Note: the PDK is modified. The flow below ran on ASAP7 with modified .lib files, in which the cells' delays, pin capacitances and power were randomly rescaled. The results are therefore not those of the original ASAP7. The other PDK files (.lef, .gds, wire RC) are unchanged.

### src/rtl/safety_sram_pkg.sv
// Shared types and constants for the safety-island SRAM arbiter slice.
package safety_sram_pkg;

  typedef enum logic [1:0] {
    RR    = 2'd0,
    LOCK0 = 2'd1,
    LOCK1 = 2'd2,
    BIST  = 2'd3
  } arb_state_e;

  typedef logic req_id_t;

  localparam req_id_t REQ_ECC  = 1'b0;
  localparam req_id_t REQ_BIST = 1'b1;

endpackage

### src/rtl/safety_sram_arbiter_if.sv
// Requester-side SRAM access bus: request/command from the master, grant and read response back.
interface safety_sram_arbiter_if #(
  parameter int unsigned AW = 32,
  parameter int unsigned DW = 64
);
  logic            req;
  logic            we;
  logic [AW-1:0]   addr;
  logic [DW-1:0]   wdata;
  logic [DW/8-1:0] wstrb;
  logic            lock;
  logic            gnt;
  logic            rvalid;
  logic [DW-1:0]   rdata;

  modport master (
    output req, we, addr, wdata, wstrb, lock,
    input  gnt, rvalid, rdata
  );

  modport slave (
    input  req, we, addr, wdata, wstrb, lock,
    output gnt, rvalid, rdata
  );
endinterface

### src/rtl/safety_sram_rd_tracker.sv
// Fixed-latency read tracker: shifts {valid, owner id} so read data is steered back RD_LAT cycles later.
module safety_sram_rd_tracker
  import safety_sram_pkg::*;
#(
  parameter int unsigned RD_LAT = 1
) (
  input  logic    clk_i,
  input  logic    rst_n_i,
  input  logic    push_i,
  input  req_id_t id_i,
  output logic    valid_o,
  output req_id_t id_o
);

  logic [RD_LAT-1:0] valid_q;
  logic [RD_LAT-1:0] id_q;

  always_ff @(posedge clk_i or negedge rst_n_i) begin
    if (!rst_n_i) begin
      valid_q <= '0;
      id_q    <= '0;
    end else begin
      valid_q[0] <= push_i;
      id_q[0]    <= id_i;
      for (int unsigned i = 1; i < RD_LAT; i++) begin
        valid_q[i] <= valid_q[i-1];
        id_q[i]    <= id_q[i-1];
      end
    end
  end

  assign valid_o = valid_q[RD_LAT-1];
  assign id_o    = id_q[RD_LAT-1];

endmodule

### src/rtl/safety_sram_arbiter.sv
// Two-requester round-robin arbiter for the safety-island SRAM port with lock,
// MBIST-exclusive mode, fixed-latency read steering and starvation detection.
module safety_sram_arbiter
  import safety_sram_pkg::*;
#(
  parameter int unsigned AW         = 32,
  parameter int unsigned DW         = 64,
  parameter int unsigned RD_LAT     = 1,
  parameter int unsigned STARVE_MAX = 64
) (
  input  logic                 clk_i,
  input  logic                 rst_n_i,
  input  logic                 mbist_en_i,
  safety_sram_arbiter_if.slave r0,
  safety_sram_arbiter_if.slave r1,
  output logic                 sram_req_o,
  output logic                 sram_we_o,
  output logic [AW-1:0]        sram_addr_o,
  output logic [DW-1:0]        sram_wdata_o,
  output logic [DW/8-1:0]      sram_wstrb_o,
  input  logic [DW-1:0]        sram_rdata_i,
  output logic                 starve_err_o,
  output req_id_t              starve_src_o
);

  localparam int unsigned CW = $clog2(STARVE_MAX + 1);
  localparam logic [CW-1:0] CNT_MAX = CW'(STARVE_MAX);

  arb_state_e state_q, state_d;
  req_id_t    last_gnt_q;
  logic       gnt0, gnt1;

  // Grant decode; grants are forced low while reset is asserted.
  always_comb begin
    gnt0 = 1'b0;
    gnt1 = 1'b0;
    unique case (state_q)
      RR: begin
        if (r0.req && r1.req) begin
          gnt0 = (last_gnt_q == REQ_BIST);
          gnt1 = (last_gnt_q == REQ_ECC);
        end else begin
          gnt0 = r0.req;
          gnt1 = r1.req;
        end
      end
      LOCK0:   gnt0 = r0.req;
      LOCK1:   gnt1 = r1.req;
      BIST:    gnt1 = r1.req;
      default: ;
    endcase
    if (!rst_n_i) begin
      gnt0 = 1'b0;
      gnt1 = 1'b0;
    end
  end

  // A lock taken in RR outranks a simultaneous MBIST request; MBIST waits for release.
  always_comb begin
    state_d = state_q;
    unique case (state_q)
      RR: begin
        if (gnt0 && r0.lock)      state_d = LOCK0;
        else if (gnt1 && r1.lock) state_d = LOCK1;
        else if (mbist_en_i)      state_d = BIST;
      end
      LOCK0: if (gnt0 && !r0.lock) state_d = mbist_en_i ? BIST : RR;
      LOCK1: if (gnt1 && !r1.lock) state_d = mbist_en_i ? BIST : RR;
      BIST:  if (!mbist_en_i)      state_d = RR;
      default: state_d = RR;
    endcase
  end

  always_ff @(posedge clk_i or negedge rst_n_i) begin
    if (!rst_n_i) begin
      state_q    <= RR;
      last_gnt_q <= REQ_BIST;
    end else begin
      state_q <= state_d;
      if (gnt0)      last_gnt_q <= REQ_ECC;
      else if (gnt1) last_gnt_q <= REQ_BIST;
    end
  end

  always_comb begin
    sram_req_o   = gnt0 | gnt1;
    sram_we_o    = 1'b0;
    sram_addr_o  = '0;
    sram_wdata_o = '0;
    sram_wstrb_o = '0;
    if (gnt0) begin
      sram_we_o    = r0.we;
      sram_addr_o  = r0.addr;
      sram_wdata_o = r0.wdata;
      sram_wstrb_o = r0.wstrb;
    end else if (gnt1) begin
      sram_we_o    = r1.we;
      sram_addr_o  = r1.addr;
      sram_wdata_o = r1.wdata;
      sram_wstrb_o = r1.wstrb;
    end
  end

  logic    trk_valid;
  req_id_t trk_id;

  safety_sram_rd_tracker #(
    .RD_LAT (RD_LAT)
  ) u_rd_tracker (
    .clk_i   (clk_i),
    .rst_n_i (rst_n_i),
    .push_i  (sram_req_o && !sram_we_o),
    .id_i    (gnt1 ? REQ_BIST : REQ_ECC),
    .valid_o (trk_valid),
    .id_o    (trk_id)
  );

  assign r0.gnt    = gnt0;
  assign r1.gnt    = gnt1;
  assign r0.rvalid = trk_valid && (trk_id == REQ_ECC);
  assign r1.rvalid = trk_valid && (trk_id == REQ_BIST);
  assign r0.rdata  = sram_rdata_i;
  assign r1.rdata  = sram_rdata_i;

  logic [CW-1:0] cnt_q [2];
  logic [1:0]    rep_q;
  logic [1:0]    req_v, gnt_v, hold_v, sat_v, report_v;

  assign req_v  = {r1.req, r0.req};
  assign gnt_v  = {gnt1, gnt0};
  assign hold_v = {1'b0, state_q == BIST};
  assign sat_v  = {cnt_q[1] == CNT_MAX, cnt_q[0] == CNT_MAX};

  // Requester 0 wins a same-cycle report; requester 1 stays unreported and goes next cycle.
  assign report_v[0] = sat_v[0] && !rep_q[0];
  assign report_v[1] = sat_v[1] && !rep_q[1] && !report_v[0];

  assign starve_err_o = |report_v;
  assign starve_src_o = report_v[1] ? REQ_BIST : REQ_ECC;

  always_ff @(posedge clk_i or negedge rst_n_i) begin
    if (!rst_n_i) begin
      cnt_q[0] <= '0;
      cnt_q[1] <= '0;
      rep_q    <= '0;
    end else begin
      for (int unsigned n = 0; n < 2; n++) begin
        if (!req_v[n] || gnt_v[n]) begin
          cnt_q[n] <= '0;
          rep_q[n] <= 1'b0;
        end else begin
          if (!hold_v[n] && !sat_v[n]) cnt_q[n] <= cnt_q[n] + CW'(1);
          if (report_v[n])             rep_q[n] <= 1'b1;
        end
      end
    end
  end

endmodule
### src/flat_wrapper.sv
// flat-port wrapper written by rule: the top's interface ports become plain ports
module safety_sram_arbiter_flat import safety_sram_pkg::*;
#(
  parameter int unsigned AW         = 32,
  parameter int unsigned DW         = 64,
  parameter int unsigned RD_LAT     = 1,
  parameter int unsigned STARVE_MAX = 64
)
  (clk_i, rst_n_i, mbist_en_i, sram_req_o, sram_we_o, sram_addr_o, sram_wdata_o, sram_wstrb_o, sram_rdata_i, starve_err_o, starve_src_o, r0_req, r0_we, r0_addr, r0_wdata, r0_wstrb, r0_lock, r0_gnt, r0_rvalid, r0_rdata, r1_req, r1_we, r1_addr, r1_wdata, r1_wstrb, r1_lock, r1_gnt, r1_rvalid, r1_rdata);
  safety_sram_arbiter_if #(.AW(AW), .DW(DW)) r0_i ();
  safety_sram_arbiter_if #(.AW(AW), .DW(DW)) r1_i ();
  input  logic clk_i;
  input  logic rst_n_i;
  input  logic mbist_en_i;
  output logic sram_req_o;
  output logic sram_we_o;
  output logic [AW-1:0] sram_addr_o;
  output logic [DW-1:0] sram_wdata_o;
  output logic [DW/8-1:0] sram_wstrb_o;
  input  logic [DW-1:0] sram_rdata_i;
  output logic starve_err_o;
  output req_id_t starve_src_o;
  input wire logic [$bits(r0_i.req)-1:0] r0_req;
  input wire logic [$bits(r0_i.we)-1:0] r0_we;
  input wire logic [$bits(r0_i.addr)-1:0] r0_addr;
  input wire logic [$bits(r0_i.wdata)-1:0] r0_wdata;
  input wire logic [$bits(r0_i.wstrb)-1:0] r0_wstrb;
  input wire logic [$bits(r0_i.lock)-1:0] r0_lock;
  output wire logic [$bits(r0_i.gnt)-1:0] r0_gnt;
  output wire logic [$bits(r0_i.rvalid)-1:0] r0_rvalid;
  output wire logic [$bits(r0_i.rdata)-1:0] r0_rdata;
  input wire logic [$bits(r1_i.req)-1:0] r1_req;
  input wire logic [$bits(r1_i.we)-1:0] r1_we;
  input wire logic [$bits(r1_i.addr)-1:0] r1_addr;
  input wire logic [$bits(r1_i.wdata)-1:0] r1_wdata;
  input wire logic [$bits(r1_i.wstrb)-1:0] r1_wstrb;
  input wire logic [$bits(r1_i.lock)-1:0] r1_lock;
  output wire logic [$bits(r1_i.gnt)-1:0] r1_gnt;
  output wire logic [$bits(r1_i.rvalid)-1:0] r1_rvalid;
  output wire logic [$bits(r1_i.rdata)-1:0] r1_rdata;
  assign r0_i.req = r0_req;
  assign r0_i.we = r0_we;
  assign r0_i.addr = r0_addr;
  assign r0_i.wdata = r0_wdata;
  assign r0_i.wstrb = r0_wstrb;
  assign r0_i.lock = r0_lock;
  assign r0_gnt = r0_i.gnt;
  assign r0_rvalid = r0_i.rvalid;
  assign r0_rdata = r0_i.rdata;
  assign r1_i.req = r1_req;
  assign r1_i.we = r1_we;
  assign r1_i.addr = r1_addr;
  assign r1_i.wdata = r1_wdata;
  assign r1_i.wstrb = r1_wstrb;
  assign r1_i.lock = r1_lock;
  assign r1_gnt = r1_i.gnt;
  assign r1_rvalid = r1_i.rvalid;
  assign r1_rdata = r1_i.rdata;
  safety_sram_arbiter #(.AW(AW), .DW(DW), .RD_LAT(RD_LAT), .STARVE_MAX(STARVE_MAX)) u_core (.clk_i(clk_i), .rst_n_i(rst_n_i), .mbist_en_i(mbist_en_i), .r0(r0_i), .r1(r1_i), .sram_req_o(sram_req_o), .sram_we_o(sram_we_o), .sram_addr_o(sram_addr_o), .sram_wdata_o(sram_wdata_o), .sram_wstrb_o(sram_wstrb_o), .sram_rdata_i(sram_rdata_i), .starve_err_o(starve_err_o), .starve_src_o(starve_src_o));
endmodule
### config.mk
export PLATFORM = asap7
export DESIGN_NAME = safety_sram_arbiter_flat
export DESIGN_NICKNAME = d
export VERILOG_FILES = /design/src/rtl/safety_sram_pkg.sv /design/src/rtl/safety_sram_arbiter_if.sv /design/src/rtl/safety_sram_rd_tracker.sv /design/src/rtl/safety_sram_arbiter.sv /design/src/flat_wrapper.sv
export SDC_FILE = /design/constraint.sdc
export NUM_CORES = 1
export LEC_CHECK = 0
export BUFFER_PORTS_ARGS = -buffer_cell BUFx3_ASAP7_75t_R
export CORE_AREA = 1 1 16.9 17.1
export CORNER = WC
export CTS_BUF_LIST = BUFx16f_ASAP7_75t_R
export DETAILED_ROUTE_END_ITERATION = 12
export DIE_AREA = 0 0 17.9 18.1
export GPL_TIMING_DRIVEN = 0
export SLEW_MARGIN = 20
export SYNTH_ARGS = -nofsm -noshare
export SYNTH_HDL_FRONTEND = slang
export SYNTH_SLANG_ARGS = --single-unit
export WC_NLDM_LIB_FILES = /design/modified/asap7sc7p5t_AO_RVT_SS_nldm_211120.lib /design/modified/asap7sc7p5t_INVBUF_RVT_SS_nldm_220122.lib /design/modified/asap7sc7p5t_OA_RVT_SS_nldm_211120.lib /design/modified/asap7sc7p5t_SIMPLE_RVT_SS_nldm_211120.lib /design/modified/asap7sc7p5t_SEQ_RVT_SS_nldm_220123.lib
### constraint.sdc
# times in ps, capacitances in fF
create_clock -name clk_i -period 1480 [get_ports clk_i]
set_clock_uncertainty 20 [all_clocks]
set_input_delay 74 -clock clk_i [delete_from_list [all_inputs] [get_ports clk_i]]
set_output_delay 74 -clock clk_i [all_outputs]
set_load 2 [all_outputs]
### asap7_excerpts/config.mk
# From asap7/config.mk (excerpt)
# The design's config.mk overrides what is set with ?=.
export DONT_USE_CELLS          = *x1p*_ASAP7* *xp*_ASAP7*
export DONT_USE_CELLS          += SDF* ICG*
export IO_PLACER_H             ?= M4
export IO_PLACER_V             ?= M5
export PLACE_DENSITY ?= 0.60
export MIN_ROUTING_LAYER       ?= M2
export MIN_CLK_ROUTING_LAYER   ?= M4
export MAX_ROUTING_LAYER       ?= M7
### asap7_excerpts/tech.lef
# From asap7/lef/asap7_tech_1x_201209.lef (excerpt)
LAYER M2
  TYPE ROUTING ;
  DIRECTION HORIZONTAL ;
  WIDTH 0.018 ;
  PITCH 0.045 0.036 ;
END M2
LAYER M3
  TYPE ROUTING ;
  DIRECTION VERTICAL ;
  PITCH 0.036 ;
  WIDTH 0.018 ;
END M3
LAYER M4
  TYPE ROUTING ;
  DIRECTION HORIZONTAL ;
  PITCH 0.048 ;
  WIDTH 0.024 ;
END M4
LAYER M5
  TYPE ROUTING ;
  DIRECTION VERTICAL ;
  PITCH 0.048 ;
  WIDTH 0.024 ;
END M5
LAYER M6
  TYPE ROUTING ;
  DIRECTION HORIZONTAL ;
  PITCH 0.064 ;
  WIDTH 0.032 ;
END M6
LAYER M7
  TYPE ROUTING ;
  DIRECTION VERTICAL ;
  PITCH 0.064 ;
  WIDTH 0.032 ;
  TYPE ROUTING ;
  DIRECTION VERTICAL ;
END M7
# From asap7/lef/asap7sc7p5t_28_R_1x_220121a.lef (excerpt)
SITE asap7sc7p5t
  CLASS CORE ;
  SIZE 0.054 BY 0.270 ;
END asap7sc7p5t
### asap7_excerpts/setRC.tcl
# From asap7/setRC.tcl (excerpt)
# Resistance in kohm and capacitance in fF, per um of wire. Final timing uses extracted values instead.
set_layer_rc -layer M2 -resistance 4.62311E-02 -capacitance 1.84542E-01
set_layer_rc -layer M3 -resistance 3.63251E-02 -capacitance 1.53955E-01
set_layer_rc -layer M4 -resistance 2.03083E-02 -capacitance 1.89434E-01
set_layer_rc -layer M5 -resistance 1.93005E-02 -capacitance 1.71593E-01
set_layer_rc -layer M6 -resistance 1.18619E-02 -capacitance 1.76146E-01
set_layer_rc -layer M7 -resistance 1.25311E-02 -capacitance 1.47030E-01
set_wire_rc -signal -resistance 3.23151E-02 -capacitance 1.73323E-01
set_wire_rc -clock -resistance 5.13971E-02 -capacitance 1.44549E-01
### asap7_excerpts/modified/cells.lib
/* modified .lib: these are not the original PDK's values */
/* Excerpt of the modified library that the flow read. Cells: for some kinds of gate, the type with
   the most instances after synthesis (run 1). Some cells of the worst setup path after layout (run
   1) are included. Some of that path's arcs have their delay table, with only the index points near
   the path's slews and loads. Further tables are examples, with their first few index points only.
   Units and nominal conditions, the same in each file, are given once. Other cells, attributes and
   tables are omitted. */
/* /design/modified/asap7sc7p5t_AO_RVT_SS_nldm_211120.lib (modified) */
library (asap7sc7p5t_AO_RVT_SS_nldm_211120) {
  delay_model : table_lookup;
  capacitive_load_unit (1,ff);
  leakage_power_unit : "1pW";
  time_unit : "1ps";
  voltage_unit : "1V";
  input_threshold_pct_fall : 50;
  input_threshold_pct_rise : 50;
  nom_voltage : 0.63;
  output_threshold_pct_fall : 50;
  output_threshold_pct_rise : 50;
  slew_lower_threshold_pct_fall : 10;
  slew_lower_threshold_pct_rise : 10;
  slew_upper_threshold_pct_fall : 90;
  slew_upper_threshold_pct_rise : 90;
  lu_table_template (delay_template_7x7_x1) {
    variable_1 : input_net_transition;
    variable_2 : total_output_net_capacitance;
  }
  power_lut_template (power_template_7x7_x1) {
    variable_1 : input_transition_time;
    variable_2 : total_output_net_capacitance;
  }
  cell (AO21x1_ASAP7_75t_R) {
    area : 0.08748;
    pin (Y) {
      direction : output;
      function : "(A1 * A2) + (B)";
      timing () {
        related_pin : "A2";
        timing_sense : positive_unate;
        timing_type : combinational;
        cell_rise (delay_template_7x7_x1) {
          index_1 ("20, 40, 80");
          index_2 ("1.44, 2.88, 5.76");
          values ( \
            "42.6959, 54.6452, 77.6302", \
            "49.6701, 61.6053, 84.7361", \
            "59.1109, 71.2618, 94.6938" \
          );
        }
      }
    }
    pin (A1) {
      direction : input;
      capacitance : 0.643132;
    }
    pin (A2) {
      direction : input;
      capacitance : 0.660315;
    }
    pin (B) {
      direction : input;
      capacitance : 0.661426;
    }
  }
  cell (AO32x1_ASAP7_75t_R) {
    area : 0.11664;
    leakage_power () {
      value : 2852.73;
    }
    pin (Y) {
      direction : output;
      function : "(A1 * A2 * A3) + (B1 * B2)";
      internal_power () {
        related_pin : "B2";
        when : "(!A1 * !A2 * !A3 * B1)";
        rise_power (power_template_7x7_x1) {
          index_1 ("5, 10, 20");
          index_2 ("0.72, 1.44");
          values ( \
            "0.0606475, 0.0625189", \
            "0.0596138, 0.061563", \
            "0.0582084, 0.0599478" \
          );
        }
      }
    }
    pin (A1) {
      direction : input;
      capacitance : 0.583723;
    }
    pin (A2) {
      direction : input;
      capacitance : 0.478568;
    }
    pin (A3) {
      direction : input;
      capacitance : 0.538942;
    }
    pin (B1) {
      direction : input;
      capacitance : 0.51924;
    }
    pin (B2) {
      direction : input;
      capacitance : 0.466367;
    }
  }
}
/* /design/modified/asap7sc7p5t_INVBUF_RVT_SS_nldm_220122.lib (modified) */
library (asap7sc7p5t_INVBUF_RVT_SS_nldm_211120) {
  lu_table_template (delay_template_7x7_x1) {
    variable_1 : input_net_transition;
    variable_2 : total_output_net_capacitance;
  }
  power_lut_template (power_template_7x7_x1) {
    variable_1 : input_transition_time;
    variable_2 : total_output_net_capacitance;
  }
  cell (BUFx2_ASAP7_75t_R) {
    area : 0.0729;
    leakage_power () {
      value : 3055.16;
    }
    pin (Y) {
      direction : output;
      function : "A";
      internal_power () {
        related_pin : "A";
        rise_power (power_template_7x7_x1) {
          index_1 ("5, 10");
          index_2 ("1.44, 2.88, 5.76");
          values ( \
            "0.0890071, 0.0930611, 0.0962338", \
            "0.0877766, 0.0916949, 0.0949013" \
          );
        }
      }
    }
    pin (A) {
      direction : input;
      capacitance : 0.541955;
    }
  }
  cell (BUFx3_ASAP7_75t_R) {
    area : 0.08748;
    pin (Y) {
      direction : output;
      function : "A";
      timing () {
        related_pin : "A";
        timing_sense : positive_unate;
        timing_type : combinational;
        cell_fall (delay_template_7x7_x1) {
          index_1 ("20, 40, 80");
          index_2 ("1.44, 2.88");
          values ( \
            "46.9348, 52.223", \
            "57.7812, 63.0291", \
            "74.3089, 80.0601" \
          );
        }
      }
    }
    pin (A) {
      direction : input;
      capacitance : 0.628846;
    }
  }
  cell (INVx1_ASAP7_75t_R) {
    area : 0.04374;
    leakage_power () {
      value : 1067.81;
    }
    pin (Y) {
      direction : output;
      function : "!A";
    }
    pin (A) {
      direction : input;
      capacitance : 0.584554;
    }
  }
  cell (INVx2_ASAP7_75t_R) {
    area : 0.05832;
    pin (Y) {
      direction : output;
      function : "!A";
      timing () {
        related_pin : "A";
        timing_sense : negative_unate;
        timing_type : combinational;
        cell_fall (delay_template_7x7_x1) {
          index_1 ("40, 80");
          index_2 ("5.76, 11.52");
          values ( \
            "49.786, 71.936", \
            "68.4243, 96.1304" \
          );
        }
      }
    }
    pin (A) {
      direction : input;
      capacitance : 1.12045;
    }
  }
}
/* /design/modified/asap7sc7p5t_OA_RVT_SS_nldm_211120.lib (modified) */
library (asap7sc7p5t_OA_RVT_SS_nldm_211120) {
  lu_table_template (delay_template_7x7_x1) {
    variable_1 : input_net_transition;
    variable_2 : total_output_net_capacitance;
  }
  cell (OAI21x1_ASAP7_75t_R) {
    area : 0.11664;
    leakage_power () {
      value : 2367.42;
    }
    pin (Y) {
      direction : output;
      function : "(!A1 * !A2) + (!B)";
      timing () {
        related_pin : "A1";
        timing_sense : negative_unate;
        timing_type : combinational;
        cell_rise (delay_template_7x7_x1) {
          index_1 ("5, 10");
          index_2 ("0.72, 1.44, 2.88");
          values ( \
            "26.2951, 34.4316, 50.455", \
            "28.7498, 36.8478, 52.9863" \
          );
        }
      }
    }
    pin (A1) {
      direction : input;
      capacitance : 1.30586;
    }
    pin (A2) {
      direction : input;
      capacitance : 1.11045;
    }
    pin (B) {
      direction : input;
      capacitance : 1.4828;
    }
  }
}
/* /design/modified/asap7sc7p5t_SIMPLE_RVT_SS_nldm_211120.lib (modified) */
library (asap7sc7p5t_SIMPLE_RVT_SS_nldm_211120) {
  lu_table_template (delay_template_7x7_x1) {
    variable_1 : input_net_transition;
    variable_2 : total_output_net_capacitance;
  }
  cell (AND4x1_ASAP7_75t_R) {
    area : 0.10206;
    leakage_power () {
      value : 2227.27;
    }
    pin (Y) {
      direction : output;
      function : "(A * B * C * D)";
      timing () {
        related_pin : "A";
        timing_sense : positive_unate;
        timing_type : combinational;
        cell_rise (delay_template_7x7_x1) {
          index_1 ("5, 10");
          index_2 ("0.72, 1.44");
          values ( \
            "49.3702, 57.5785", \
            "50.6787, 58.8577" \
          );
        }
      }
    }
    pin (A) {
      direction : input;
      capacitance : 0.525408;
    }
    pin (B) {
      direction : input;
      capacitance : 0.485394;
    }
    pin (C) {
      direction : input;
      capacitance : 0.481944;
    }
    pin (D) {
      direction : input;
      capacitance : 0.500157;
    }
  }
  cell (NAND2x1_ASAP7_75t_R) {
    area : 0.08748;
    leakage_power () {
      value : 1050.5;
    }
    pin (Y) {
      direction : output;
      function : "(!A) + (!B)";
      timing () {
        related_pin : "A";
        timing_sense : negative_unate;
        timing_type : combinational;
        cell_rise (delay_template_7x7_x1) {
          index_1 ("5, 10, 20");
          index_2 ("0.72, 1.44, 2.88");
          values ( \
            "17.8135, 23.4619, 34.5208", \
            "19.7702, 25.4671, 36.5719", \
            "23.9802, 29.6425, 40.7476" \
          );
        }
      }
    }
    pin (A) {
      direction : input;
      capacitance : 0.869405;
    }
    pin (B) {
      direction : input;
      capacitance : 0.868977;
    }
  }
  cell (NOR2x2_ASAP7_75t_R) {
    area : 0.1458;
    leakage_power () {
      value : 4246.94;
    }
    pin (Y) {
      direction : output;
      function : "(!A * !B)";
      timing () {
        related_pin : "A";
        timing_sense : negative_unate;
        timing_type : combinational;
        cell_rise (delay_template_7x7_x1) {
          index_1 ("5, 10");
          index_2 ("1.44, 2.88, 5.76");
          values ( \
            "19.0612, 25.5099, 38.2423", \
            "21.2771, 27.7706, 40.5506" \
          );
        }
      }
    }
    pin (A) {
      direction : input;
      capacitance : 1.79203;
    }
    pin (B) {
      direction : input;
      capacitance : 1.90795;
    }
  }
  cell (OR3x1_ASAP7_75t_R) {
    area : 0.08748;
    leakage_power () {
      value : 2175.15;
    }
    pin (Y) {
      direction : output;
      function : "(A) + (B) + (C)";
      timing () {
        related_pin : "A";
        timing_sense : positive_unate;
        timing_type : combinational;
        cell_rise (delay_template_7x7_x1) {
          index_1 ("5, 10, 20");
          index_2 ("0.72, 1.44");
          values ( \
            "39.6566, 49.7031", \
            "43.2518, 53.3476", \
            "50.4214, 60.4637" \
          );
        }
      }
    }
    pin (A) {
      direction : input;
      capacitance : 0.691966;
    }
    pin (B) {
      direction : input;
      capacitance : 0.643738;
    }
    pin (C) {
      direction : input;
      capacitance : 0.644394;
    }
  }
  cell (TIEHIx1_ASAP7_75t_R) {
    area : 0.04374;
    leakage_power () {
      value : 1.2188;
    }
    pin (H) {
      direction : output;
      function : "1";
    }
  }
  cell (XOR2x2_ASAP7_75t_R) {
    area : 0.16038;
    leakage_power () {
      value : 3818.17;
    }
    pin (Y) {
      direction : output;
      function : "(A * !B) + (!A * B)";
      timing () {
        related_pin : "A";
        timing_sense : positive_unate;
        timing_type : combinational;
        when : "!B";
        cell_rise (delay_template_7x7_x1) {
          index_1 ("5, 10");
          index_2 ("1.44, 2.88, 5.76");
          values ( \
            "39.5239, 46.8292, 59.4163", \
            "41.2666, 48.5564, 61.1346" \
          );
        }
      }
    }
    pin (A) {
      direction : input;
      capacitance : 0.737112;
    }
    pin (B) {
      direction : input;
      capacitance : 0.784006;
    }
  }
}
/* /design/modified/asap7sc7p5t_SEQ_RVT_SS_nldm_220123.lib (modified) */
library (asap7sc7p5t_SEQ_RVT_SS_nldm_220123) {
  lu_table_template (delay_template_7x7) {
    variable_1 : input_net_transition;
    variable_2 : total_output_net_capacitance;
  }
  power_lut_template (passive_power_template_7x1) {
    variable_1 : input_transition_time;
  }
  cell (DFFASRHQNx1_ASAP7_75t_R) {
    area : 0.37908;
    leakage_power () {
      value : 4925.4;
    }
    pin (QN) {
      direction : output;
      function : "IQN";
      timing () {
        related_pin : "CLK";
        timing_sense : non_unate;
        timing_type : rising_edge;
        cell_fall (delay_template_7x7) {
          index_1 ("20, 40");
          index_2 ("1.44, 2.88, 5.76, 11.52");
          values ( \
            "133.322, 153.206, 181.969, 227.724", \
            "142.988, 162.886, 191.629, 237.433" \
          );
        }
      }
    }
    pin (CLK) {
      direction : input;
      capacitance : 0.48172;
      internal_power () {
        when : "(!D * !RESETN * !SETN * !QN)";
        rise_power (passive_power_template_7x1) {
          index_1 ("5, 10");
          values ( \
            "0.233495, 0.231766" \
          );
        }
      }
    }
    pin (D) {
      direction : input;
      capacitance : 0.58587;
    }
    pin (RESETN) {
      direction : input;
      capacitance : 0.781468;
    }
    pin (SETN) {
      direction : input;
      capacitance : 1.13932;
    }
    ff (IQN,IQNN) {
      clear : "!SETN";
      clocked_on : "CLK";
      next_state : "!D";
      preset : "!RESETN";
    }
  }
}
# results with the modified .lib
## The excerpt's cells in the synthesized netlist (run 1)

Instances and area:

| cell | number | area (µm²) |
|---|---|---|
| BUFx2 | 166 | 12.101 |
| AO32x1 | 107 | 12.480 |
| DFFASRHQNx1 | 21 | 7.961 |
| NAND2x1 | 12 | 1.050 |
| AND4x1 | 10 | 1.021 |
| INVx1 | 10 | 0.437 |
| AO21x1 | 8 | 0.700 |
| OR3x1 | 8 | 0.700 |
| OAI21x1 | 4 | 0.467 |
| XOR2x2 | 2 | 0.321 |
| NOR2x2 | 1 | 0.146 |
| BUFx3 | 1 | 0.087 |
| INVx2 | 1 | 0.058 |
| TIEHIx1 | 1 | 0.044 |
| other types (19) | 36 | 4.068 |
| total | 388 | 41.640 |

## Worst setup path after layout (run 1), arc by arc

Loads are pin plus wire capacitance. Wire resistance can move a delay away from a plain table lookup.

| launch | value |
|---|---|
| path type | reg2out |
| clock arrival at the launching flip-flop | 83.3 ps |

Arc by arc:

| cell | pins | edge in and out | input wire delay (ps) | slew at the input (ps) | output load (fF) | arc delay (ps) |
|---|---|---|---|---|---|---|
| DFFASRHQNx1 | CLK -> QN | rise -> fall | 0.0 | 24.0 | 5.39 | 179.9 |
| INVx1 | A -> Y | fall -> rise | 0.3 | 120.4 | 5.11 | 122.8 |
| AO21x1 | B -> Y | rise -> rise | 0.5 | 161.9 | 1.32 | 67.0 |
| AO21x1 | A2 -> Y | rise -> rise | 0.0 | 33.7 | 3.10 | 61.0 |
| INVx2 | A -> Y | rise -> fall | 0.4 | 65.3 | 9.21 | 76.0 |
| BUFx6f | A -> Y | fall -> fall | 1.4 | 97.2 | 9.31 | 86.7 |
| BUFx2 | A -> Y | fall -> fall | 2.7 | 43.5 | 6.88 | 87.4 |
| AO32x1 | B1 -> Y | fall -> fall | 0.9 | 67.4 | 1.59 | 82.2 |
| BUFx3 | A -> Y | fall -> fall | 0.3 | 34.6 | 2.22 | 57.6 |

| at the end point | value |
|---|---|
| data arrival time | 910.8 ps |
| data required time | 1386.0 ps |
| path slack | 475.2 ps |

# results with the modified .lib
==> results of run 1 <==
-- per-layer routing --
layer | vias up | wire (um)
M5 | 0 | 289
M2 | 3140 | 847
M6 | 0 | 0
M4 | 280 | 588
M7 | - | 0
M1 | 2322 | -
M3 | 712 | 1020
-- synth_stat cells (all sizes together) --
| library cell | instances |
|---|---|
| XNOR2 | 2 |
| NAND3 | 3 |
| AND5 | 3 |
| NOR2 | 2 |
| AO21 | 8 |
| AOI21 | 1 |
| NAND2 | 12 |
| TIEHI | 1 |
| OAI21 | 4 |
| OR2 | 5 |
| INV | 11 |
| AO221 | 1 |
| OR4 | 2 |
| BUF | 168 |
| XOR2 | 2 |
| AND2 | 1 |
| AOI22 | 1 |
| AND3 | 10 |
| OA21 | 1 |
| AND4 | 12 |
| OA211 | 2 |
| AO32 | 107 |
| OR3 | 8 |
| DFFASRHQN | 21 |
-- power by group through the flow --
| stage | clock network [W] | logic (W) | registers, W |
|---|---|---|---|
| after floorplan | 0 | 0.0000414 | 0.0000162 |
| after detailed placement | 0 | 0.0000754 | 0.0000165 |
| final | 0.0000127 | 0.0000748 | 0.0000163 |
| after global placement | 0 | 0.0000755 | 0.0000165 |
| after global routing | 0.0000135 | 0.0000791 | 0.0000166 |
| after CTS | 0.0000130 | 0.0000758 | 0.0000163 |
-- repair_timing --
action / 4_1_cts / 5_1_grt
hold endpoints to repair: 20 / 0
setup buffers: 0 / 0
setup endpoints to repair: 0 / 0
hold buffers: 1 / 0
resized for setup: 0 / 0
-- kinds of logic after synthesis --
group                  Yosys count  synth area share
other                            1           0.00105
AND/OR/NAND/NOR                 58             0.138
buffers and inverters          179             0.308
XOR/XNOR                         4            0.0158
AO/OA/AOI/OAI                  125             0.346
flip-flops                      21             0.191
-- worst max-delay path by stage --
| stage | slack [ps] | to | startpoint |
|---|---|---|---|
| floorplan | 735 | sram_wdata_o[31] | u_core.state_q[0]$_DFFE_PN0P_ |
| global placement | 569 | sram_wstrb_o[4] | u_core.state_q[0]$_DFFE_PN0P_ |
| detailed placement | 572 | sram_wstrb_o[4] | u_core.state_q[0]$_DFFE_PN0P_ |
| CTS | 472 | sram_wstrb_o[4] | u_core.state_q[0]$_DFFE_PN0P_ |
| global route | 431 | sram_wstrb_o[4] | u_core.state_q[0]$_DFFE_PN0P_ |
| finish | 475 | sram_wdata_o[42] | u_core.state_q[0]$_DFFE_PN0P_ |
-- flip-flops by register name, indices dropped and copies added, names as in the netlist --
register / count
u_core.u_rd_tracker.id_o: 1
u_core.last_gnt_q: 1
u_core.u_rd_tracker.valid_o: 1
u_core.state_q: 2
u_core.rep_q: 2
u_core.cnt_q: 14
-- through the flow --
stage	util	hold slack, ps
3_5_place_dp	0.340	88.1
4_1_cts	0.345	31.4
2_1_floorplan	-	-5.98
6_report	0.345	30.4
5_1_grt	0.345	33.5
3_3_place_gp	0.340	88.0
-- cells in the final DEF, fill, tap and decap left out, types with 3 or more instances in the layout --
master / n
OR3x1: 8
TIEHIx1: 21
BUFx3: 456
NAND3x1: 3
OR2x2: 3
OAI21x1: 4
AND5x1: 3
AND4x1: 10
BUFx16f: 3
AO21x1: 8
NAND2x1: 12
AND3x1: 9
BUFx2: 167
AO32x1: 107
INVx1: 10
DFFASRHQNx1: 21
-- cell type report --
cell class	instances	area, um^2	share of cell area
repair buffers	456	39.9	0.459
flip-flops and latches	21	7.96	0.0916
well taps	118	3.44	0.0396
clock buffers	3	0.962	0.0111
clock inverters	1	0.0729	0.000839
plain buffers	168	12.3	0.142
multi-input cells	187	20.8	0.240
inverters	11	0.496	0.00571
tie cells	21	0.919	0.0106
==> flow_metrics.tcl, run 1 <==
set metrics [dict create \
    synth.largest_area_cell "AO32x1" \
    peakVddDrop_v 0.000462 \
    worstSetupStartpointType "register" \
    cts_made_buffers 3 \
    core_area_um2 252 \
    path_cells "INVx1 -> AO21x1 -> AO21x1 -> INVx2 -> BUFx6f -> BUFx2 -> AO32x1 -> BUFx3" \
    clkSinkCount 21 \
    finalWirelength_um 2750 \
    crit_path_frequent_cell "AO21x1" \
    use_m4 0.0926 \
    rsz0062_at_grt "false" \
    root_buffer "BUFx16f" \
    end_kind "primary output" \
    cts_tree "built" \
    clkTransAtPathRegs_ps 24 \
    drc 0 \
    die_y_um 18.1 \
    cp_num_cells 8 \
    reg2reg_depth 6 \
    hold_class "input pin to asynchronous set/reset pin" \
    yosysSeqAreaShare 0.191 \
    slew-limit-headroom 0.403 \
    cts.htree.levels 1 \
    slew_viol_final 0 \
    seq_power_share 0.157 \
    cpLargestDelayFamily "buffers and inverters" \
    synth_area_um2 41.6 \
    hold_viol 0 \
    reg2reg_slack_ps 726 \
    p_leak_nw 2030 \
    internal_power_w 0.0000517 \
    grt_max_degree 26 \
    grt_usage 0.0936 \
    cp.arrival_ps 911 \
    gp_congestion 0.567 \
    pwr-share-comb 0.720 \
    synth_warnings 1 \
    io_buffers 455 \
    synthTopCellsByArea "AO32x1, BUFx2, DFFASRHQNx1" \
    switching_share 0.483 \
    ant_nets 0 \
    synth_top_cell_area_share 0.300 \
    crit_type "register to primary output" \
    routed_via_density 6.55 \
    vias 6454 \
    fmax_mhz 995 \
    final_period_minus_worst_setup_slack_ps 1005 \
    clockBufferDepth 2 \
    reg2reg_to "u_core.u_rd_tracker.id_o$_DFF_PN0_" \
    nets 1150 \
    clock_latency_ps 85 \
    ys_ff_latch 21 \
    grt_use_m2 0.178 \
    io_pins 521 \
    syn_inst 388 \
    syn2layout_area_growth_pct 109 \
    worstPathMaxFanout 10 \
    run_status "finished clean" \
    crit_path_max_incr_delay_ps 180 \
    total_power_w 0.000104 \
    post-route-period-util 0.679 \
    dieWidth_um 17.9 \
    grt_pass1_vias 6085 \
    grt_overflow_total 0 \
    drv_cap 0 \
    drtPass1Iterations 4 \
    dp.cells 981 \
    critical_path_buf_inv_count 5 \
    drt_iter0_markers 102 \
    worstPathRequired_ps 1386 \
    setup_violations 0 \
    p_per_area_nw_per_um2 1200 \
    finalWorstSetupSlack_ps 475 \
    reg2reg_from "u_core.state_q[0]$_DFFE_PN0P_" \
    final_cells 986 \
    design.die.area_um2 324 \
    top_usage_layer "M2" \
    finalSetupTns_ps 0 \
    antenna_cells 0 \
    fillers 1258 \
    place_area_um2 85.8 \
    start_util 0.165 \
    ys_types 33 \
    rows 59 \
    dp_slack_ps 572 \
    power.switching_w 0.0000502 \
    tightestPinTransition_ps 191 \
    avgRoutedWirePerCell_um 2.78 \
    cpMaxStageDelayCell "DFFASRHQNx1" \
    layout-drive-gt1-share 0.744 \
    grt_pass1_wl_um 3710 \
    power.share.clock 0.123 \
    use_m3 0.155 \
    hpwlAfterDp_um 2450 \
    fin_area_um2 86.9 \
    syn_avg_cell_area_um2 0.107 \
]
(Power assumes the default switching activity.)
==> run 2, diff against run 1 <==
==> constraint.sdc (replaced) <==
# times in ps, capacitances in fF
create_clock -name clk_i -period 1010 [get_ports clk_i]
set_clock_uncertainty 20 [all_clocks]
set_input_delay 50.5 -clock clk_i [delete_from_list [all_inputs] [get_ports clk_i]]
set_output_delay 50.5 -clock clk_i [all_outputs]
set_load 2 [all_outputs]
# results with the modified .lib
==> run 2 against run 1 <==
  * Sequential share of layout area hardly changed
  * Sequential power is 47% higher
  * Combinational power is 46% higher
  * Clock power is 46% higher
  * Final area hardly changed
  * Final cell count stayed put
  * Largest power group unchanged
  * Highest routed layer unchanged
==> flow_metrics.tcl, run 2 (same netlist as run 1, synthesis figures left out) <==
set metrics [dict create \
    run_status "finished clean" \
    cpLargestDelayFamily "buffers and inverters" \
    p_leak_nw 2030 \
    gp_congestion 0.567 \
    largest_register_ff_count 14 \
    crit_path_max_incr_delay_ps 178 \
    path_cells "INVx2 -> AO21x1 -> AO21x1 -> INVx2 -> BUFx6f -> BUFx2 -> AO32x1 -> BUFx3" \
    reg2reg_to "u_core.cnt_q[13]$_DFFE_PN0P_" \
    layout-drive-gt1-share 0.745 \
    end_kind "primary output" \
    reg2reg_depth 5 \
    postCtsSetupBuffers 0 \
    antenna_cells 0 \
    reg2reg_slack_ps 258 \
    finalSetupTns_ps 0 \
    io_buffers 455 \
    root_buffer "BUFx16f" \
    hold_viol 0 \
    mostFrequentLayoutCell "BUFx3" \
    critical_path_buf_inv_count 5 \
    die_y_um 18.1 \
    clkSinkCount 21 \
    dieWidth_um 17.9 \
    routed_via_density 6.55 \
    clock_latency_ps 85 \
    design.die.area_um2 324 \
    tightestPinTransition_ps 191 \
    grt_usage 0.0936 \
    avgRoutedWirePerCell_um 2.78 \
    peakVddDrop_v 0.000677 \
    hold_ws_ps 6.92 \
    grt_overflow_total 0 \
    cp.arrival_ps 871 \
    grt_pass1_vias 6085 \
    p_per_area_nw_per_um2 1740 \
    post-route-period-util 0.932 \
    start_util 0.165 \
    clockBufferDepth 2 \
    syn2layout_area_growth_pct 109 \
    setup_violations 0 \
    slew_viol_final 0 \
    drtPass1Iterations 4 \
    core_area_um2 252 \
    slew-limit-headroom 0.403 \
    top_regs "u_core.cnt_q: 14 flops, u_core.rep_q: 2 flops, u_core.state_q: 2 flops" \
    ant_nets 0 \
    final_period_minus_worst_setup_slack_ps 941 \
    hold_class "input pin to asynchronous set/reset pin" \
    layout_common_cells "BUFx3, BUFx2, AO32x1" \
    clkTransAtPathRegs_ps 24 \
    cts.htree.levels 1 \
    rows 59 \
    worstPathMaxFanout 10 \
    nets 1150 \
    cpMaxStageDelayCell "DFFASRHQNx1" \
    worstSetupStartpointType "register" \
    cts_tree "built" \
    cts_made_buffers 3 \
    finalWirelength_um 2750 \
    hpwlAfterDp_um 2450 \
    crit_type "register to primary output" \
    crit_start "u_core.state_q[0]$_DFFE_PN0P_" \
    fmax_mhz 1060 \
    drv_cap 0 \
    drc 0 \
    rsz0062_at_grt "false" \
    grt_max_degree 26 \
    top_register "u_core.cnt_q" \
    reg2reg_from "u_core.state_q[0]$_DFFE_PN0P_" \
    fillers 1257 \
    vias 6454 \
    grt_pass1_wl_um 3710 \
    io_pins 521 \
    worstPathRequired_ps 940 \
    drt_iter0_markers 102 \
]
[run 2: per-stage QoR]
stage	total power, W	instances	area, um^2	worst slack [ps]	util
2_1_floorplan	0.0000841	408	42.5	288	-
3_3_place_gp	0.000134	981	85.8	122	0.340
3_5_place_dp	0.000134	981	85.8	125	0.340
4_1_cts	0.000153	986	86.9	25.5	0.345
5_1_grt	0.000159	986	86.9	24.0	0.345
6_report	0.000151	986	86.9	68.6	0.345
[run 2: what timing repair did]
item,CTS,global route
hold buffers,1,0
resized for setup,0,1
setup endpoints to repair,0,37
endpoints found under the hold margin,20,0
[run 2: report_power, final]
group / switching [W] / internal [W] / total, W
sequential: 0.00000461 / 0.0000193 / 0.0000240
clock: 0.00000800 / 0.0000106 / 0.0000186
combinational: 0.0000610 / 0.0000458 / 0.000109
total: 0.0000736 / 0.0000757 / 0.000151
[run 2: worst max-delay path by stage]
stage	endpoint	slack, ps	depth (start not counted)
6_report	sram_wdata_o[42]	69	8
5_1_grt	sram_wstrb_o[4]	24	8
4_1_cts	sram_wstrb_o[4]	25	8
3_5_place_dp	sram_wstrb_o[4]	125	8
3_3_place_gp	sram_wstrb_o[4]	122	8
2_1_floorplan	u_core.cnt_q[13]$_DFFE_PN0P_	288	5
[run 2: layout make-up]
class / count / area (um^2) / area share
plain buffers: 168 / 12.3 / 0.142
well taps: 118 / 3.44 / 0.0396
clock buffers: 3 / 0.962 / 0.0111
clock inverters: 1 / 0.0729 / 0.000839
flip-flops and latches: 21 / 7.96 / 0.0916
tie cells: 21 / 0.919 / 0.0106
inverters: 11 / 0.510 / 0.00587
repair buffers: 456 / 39.9 / 0.459
multi-input cells: 187 / 20.8 / 0.239
[run 2: per-layer routing]
| layer | vias to the layer above | global-route usage | wire length [um] |
|---|---|---|---|
| M7 | - | 0 | 0 |
| M6 | 0 | 0 | 0 |
| M5 | 0 | 0.0442 | 289 |
| M4 | 280 | 0.0926 | 588 |
| M3 | 712 | 0.155 | 1020 |
| M2 | 3140 | 0.178 | 847 |
| M1 | 2322 | - | - |
[run 2: worst reg2reg max path: stages (launching register included)]
cell         delay, ps
DFFASRHQNx1        178
NOR2x2              74
OR4x2              194
OR4x1              162
XNOR2x1             32
AND3x2              57
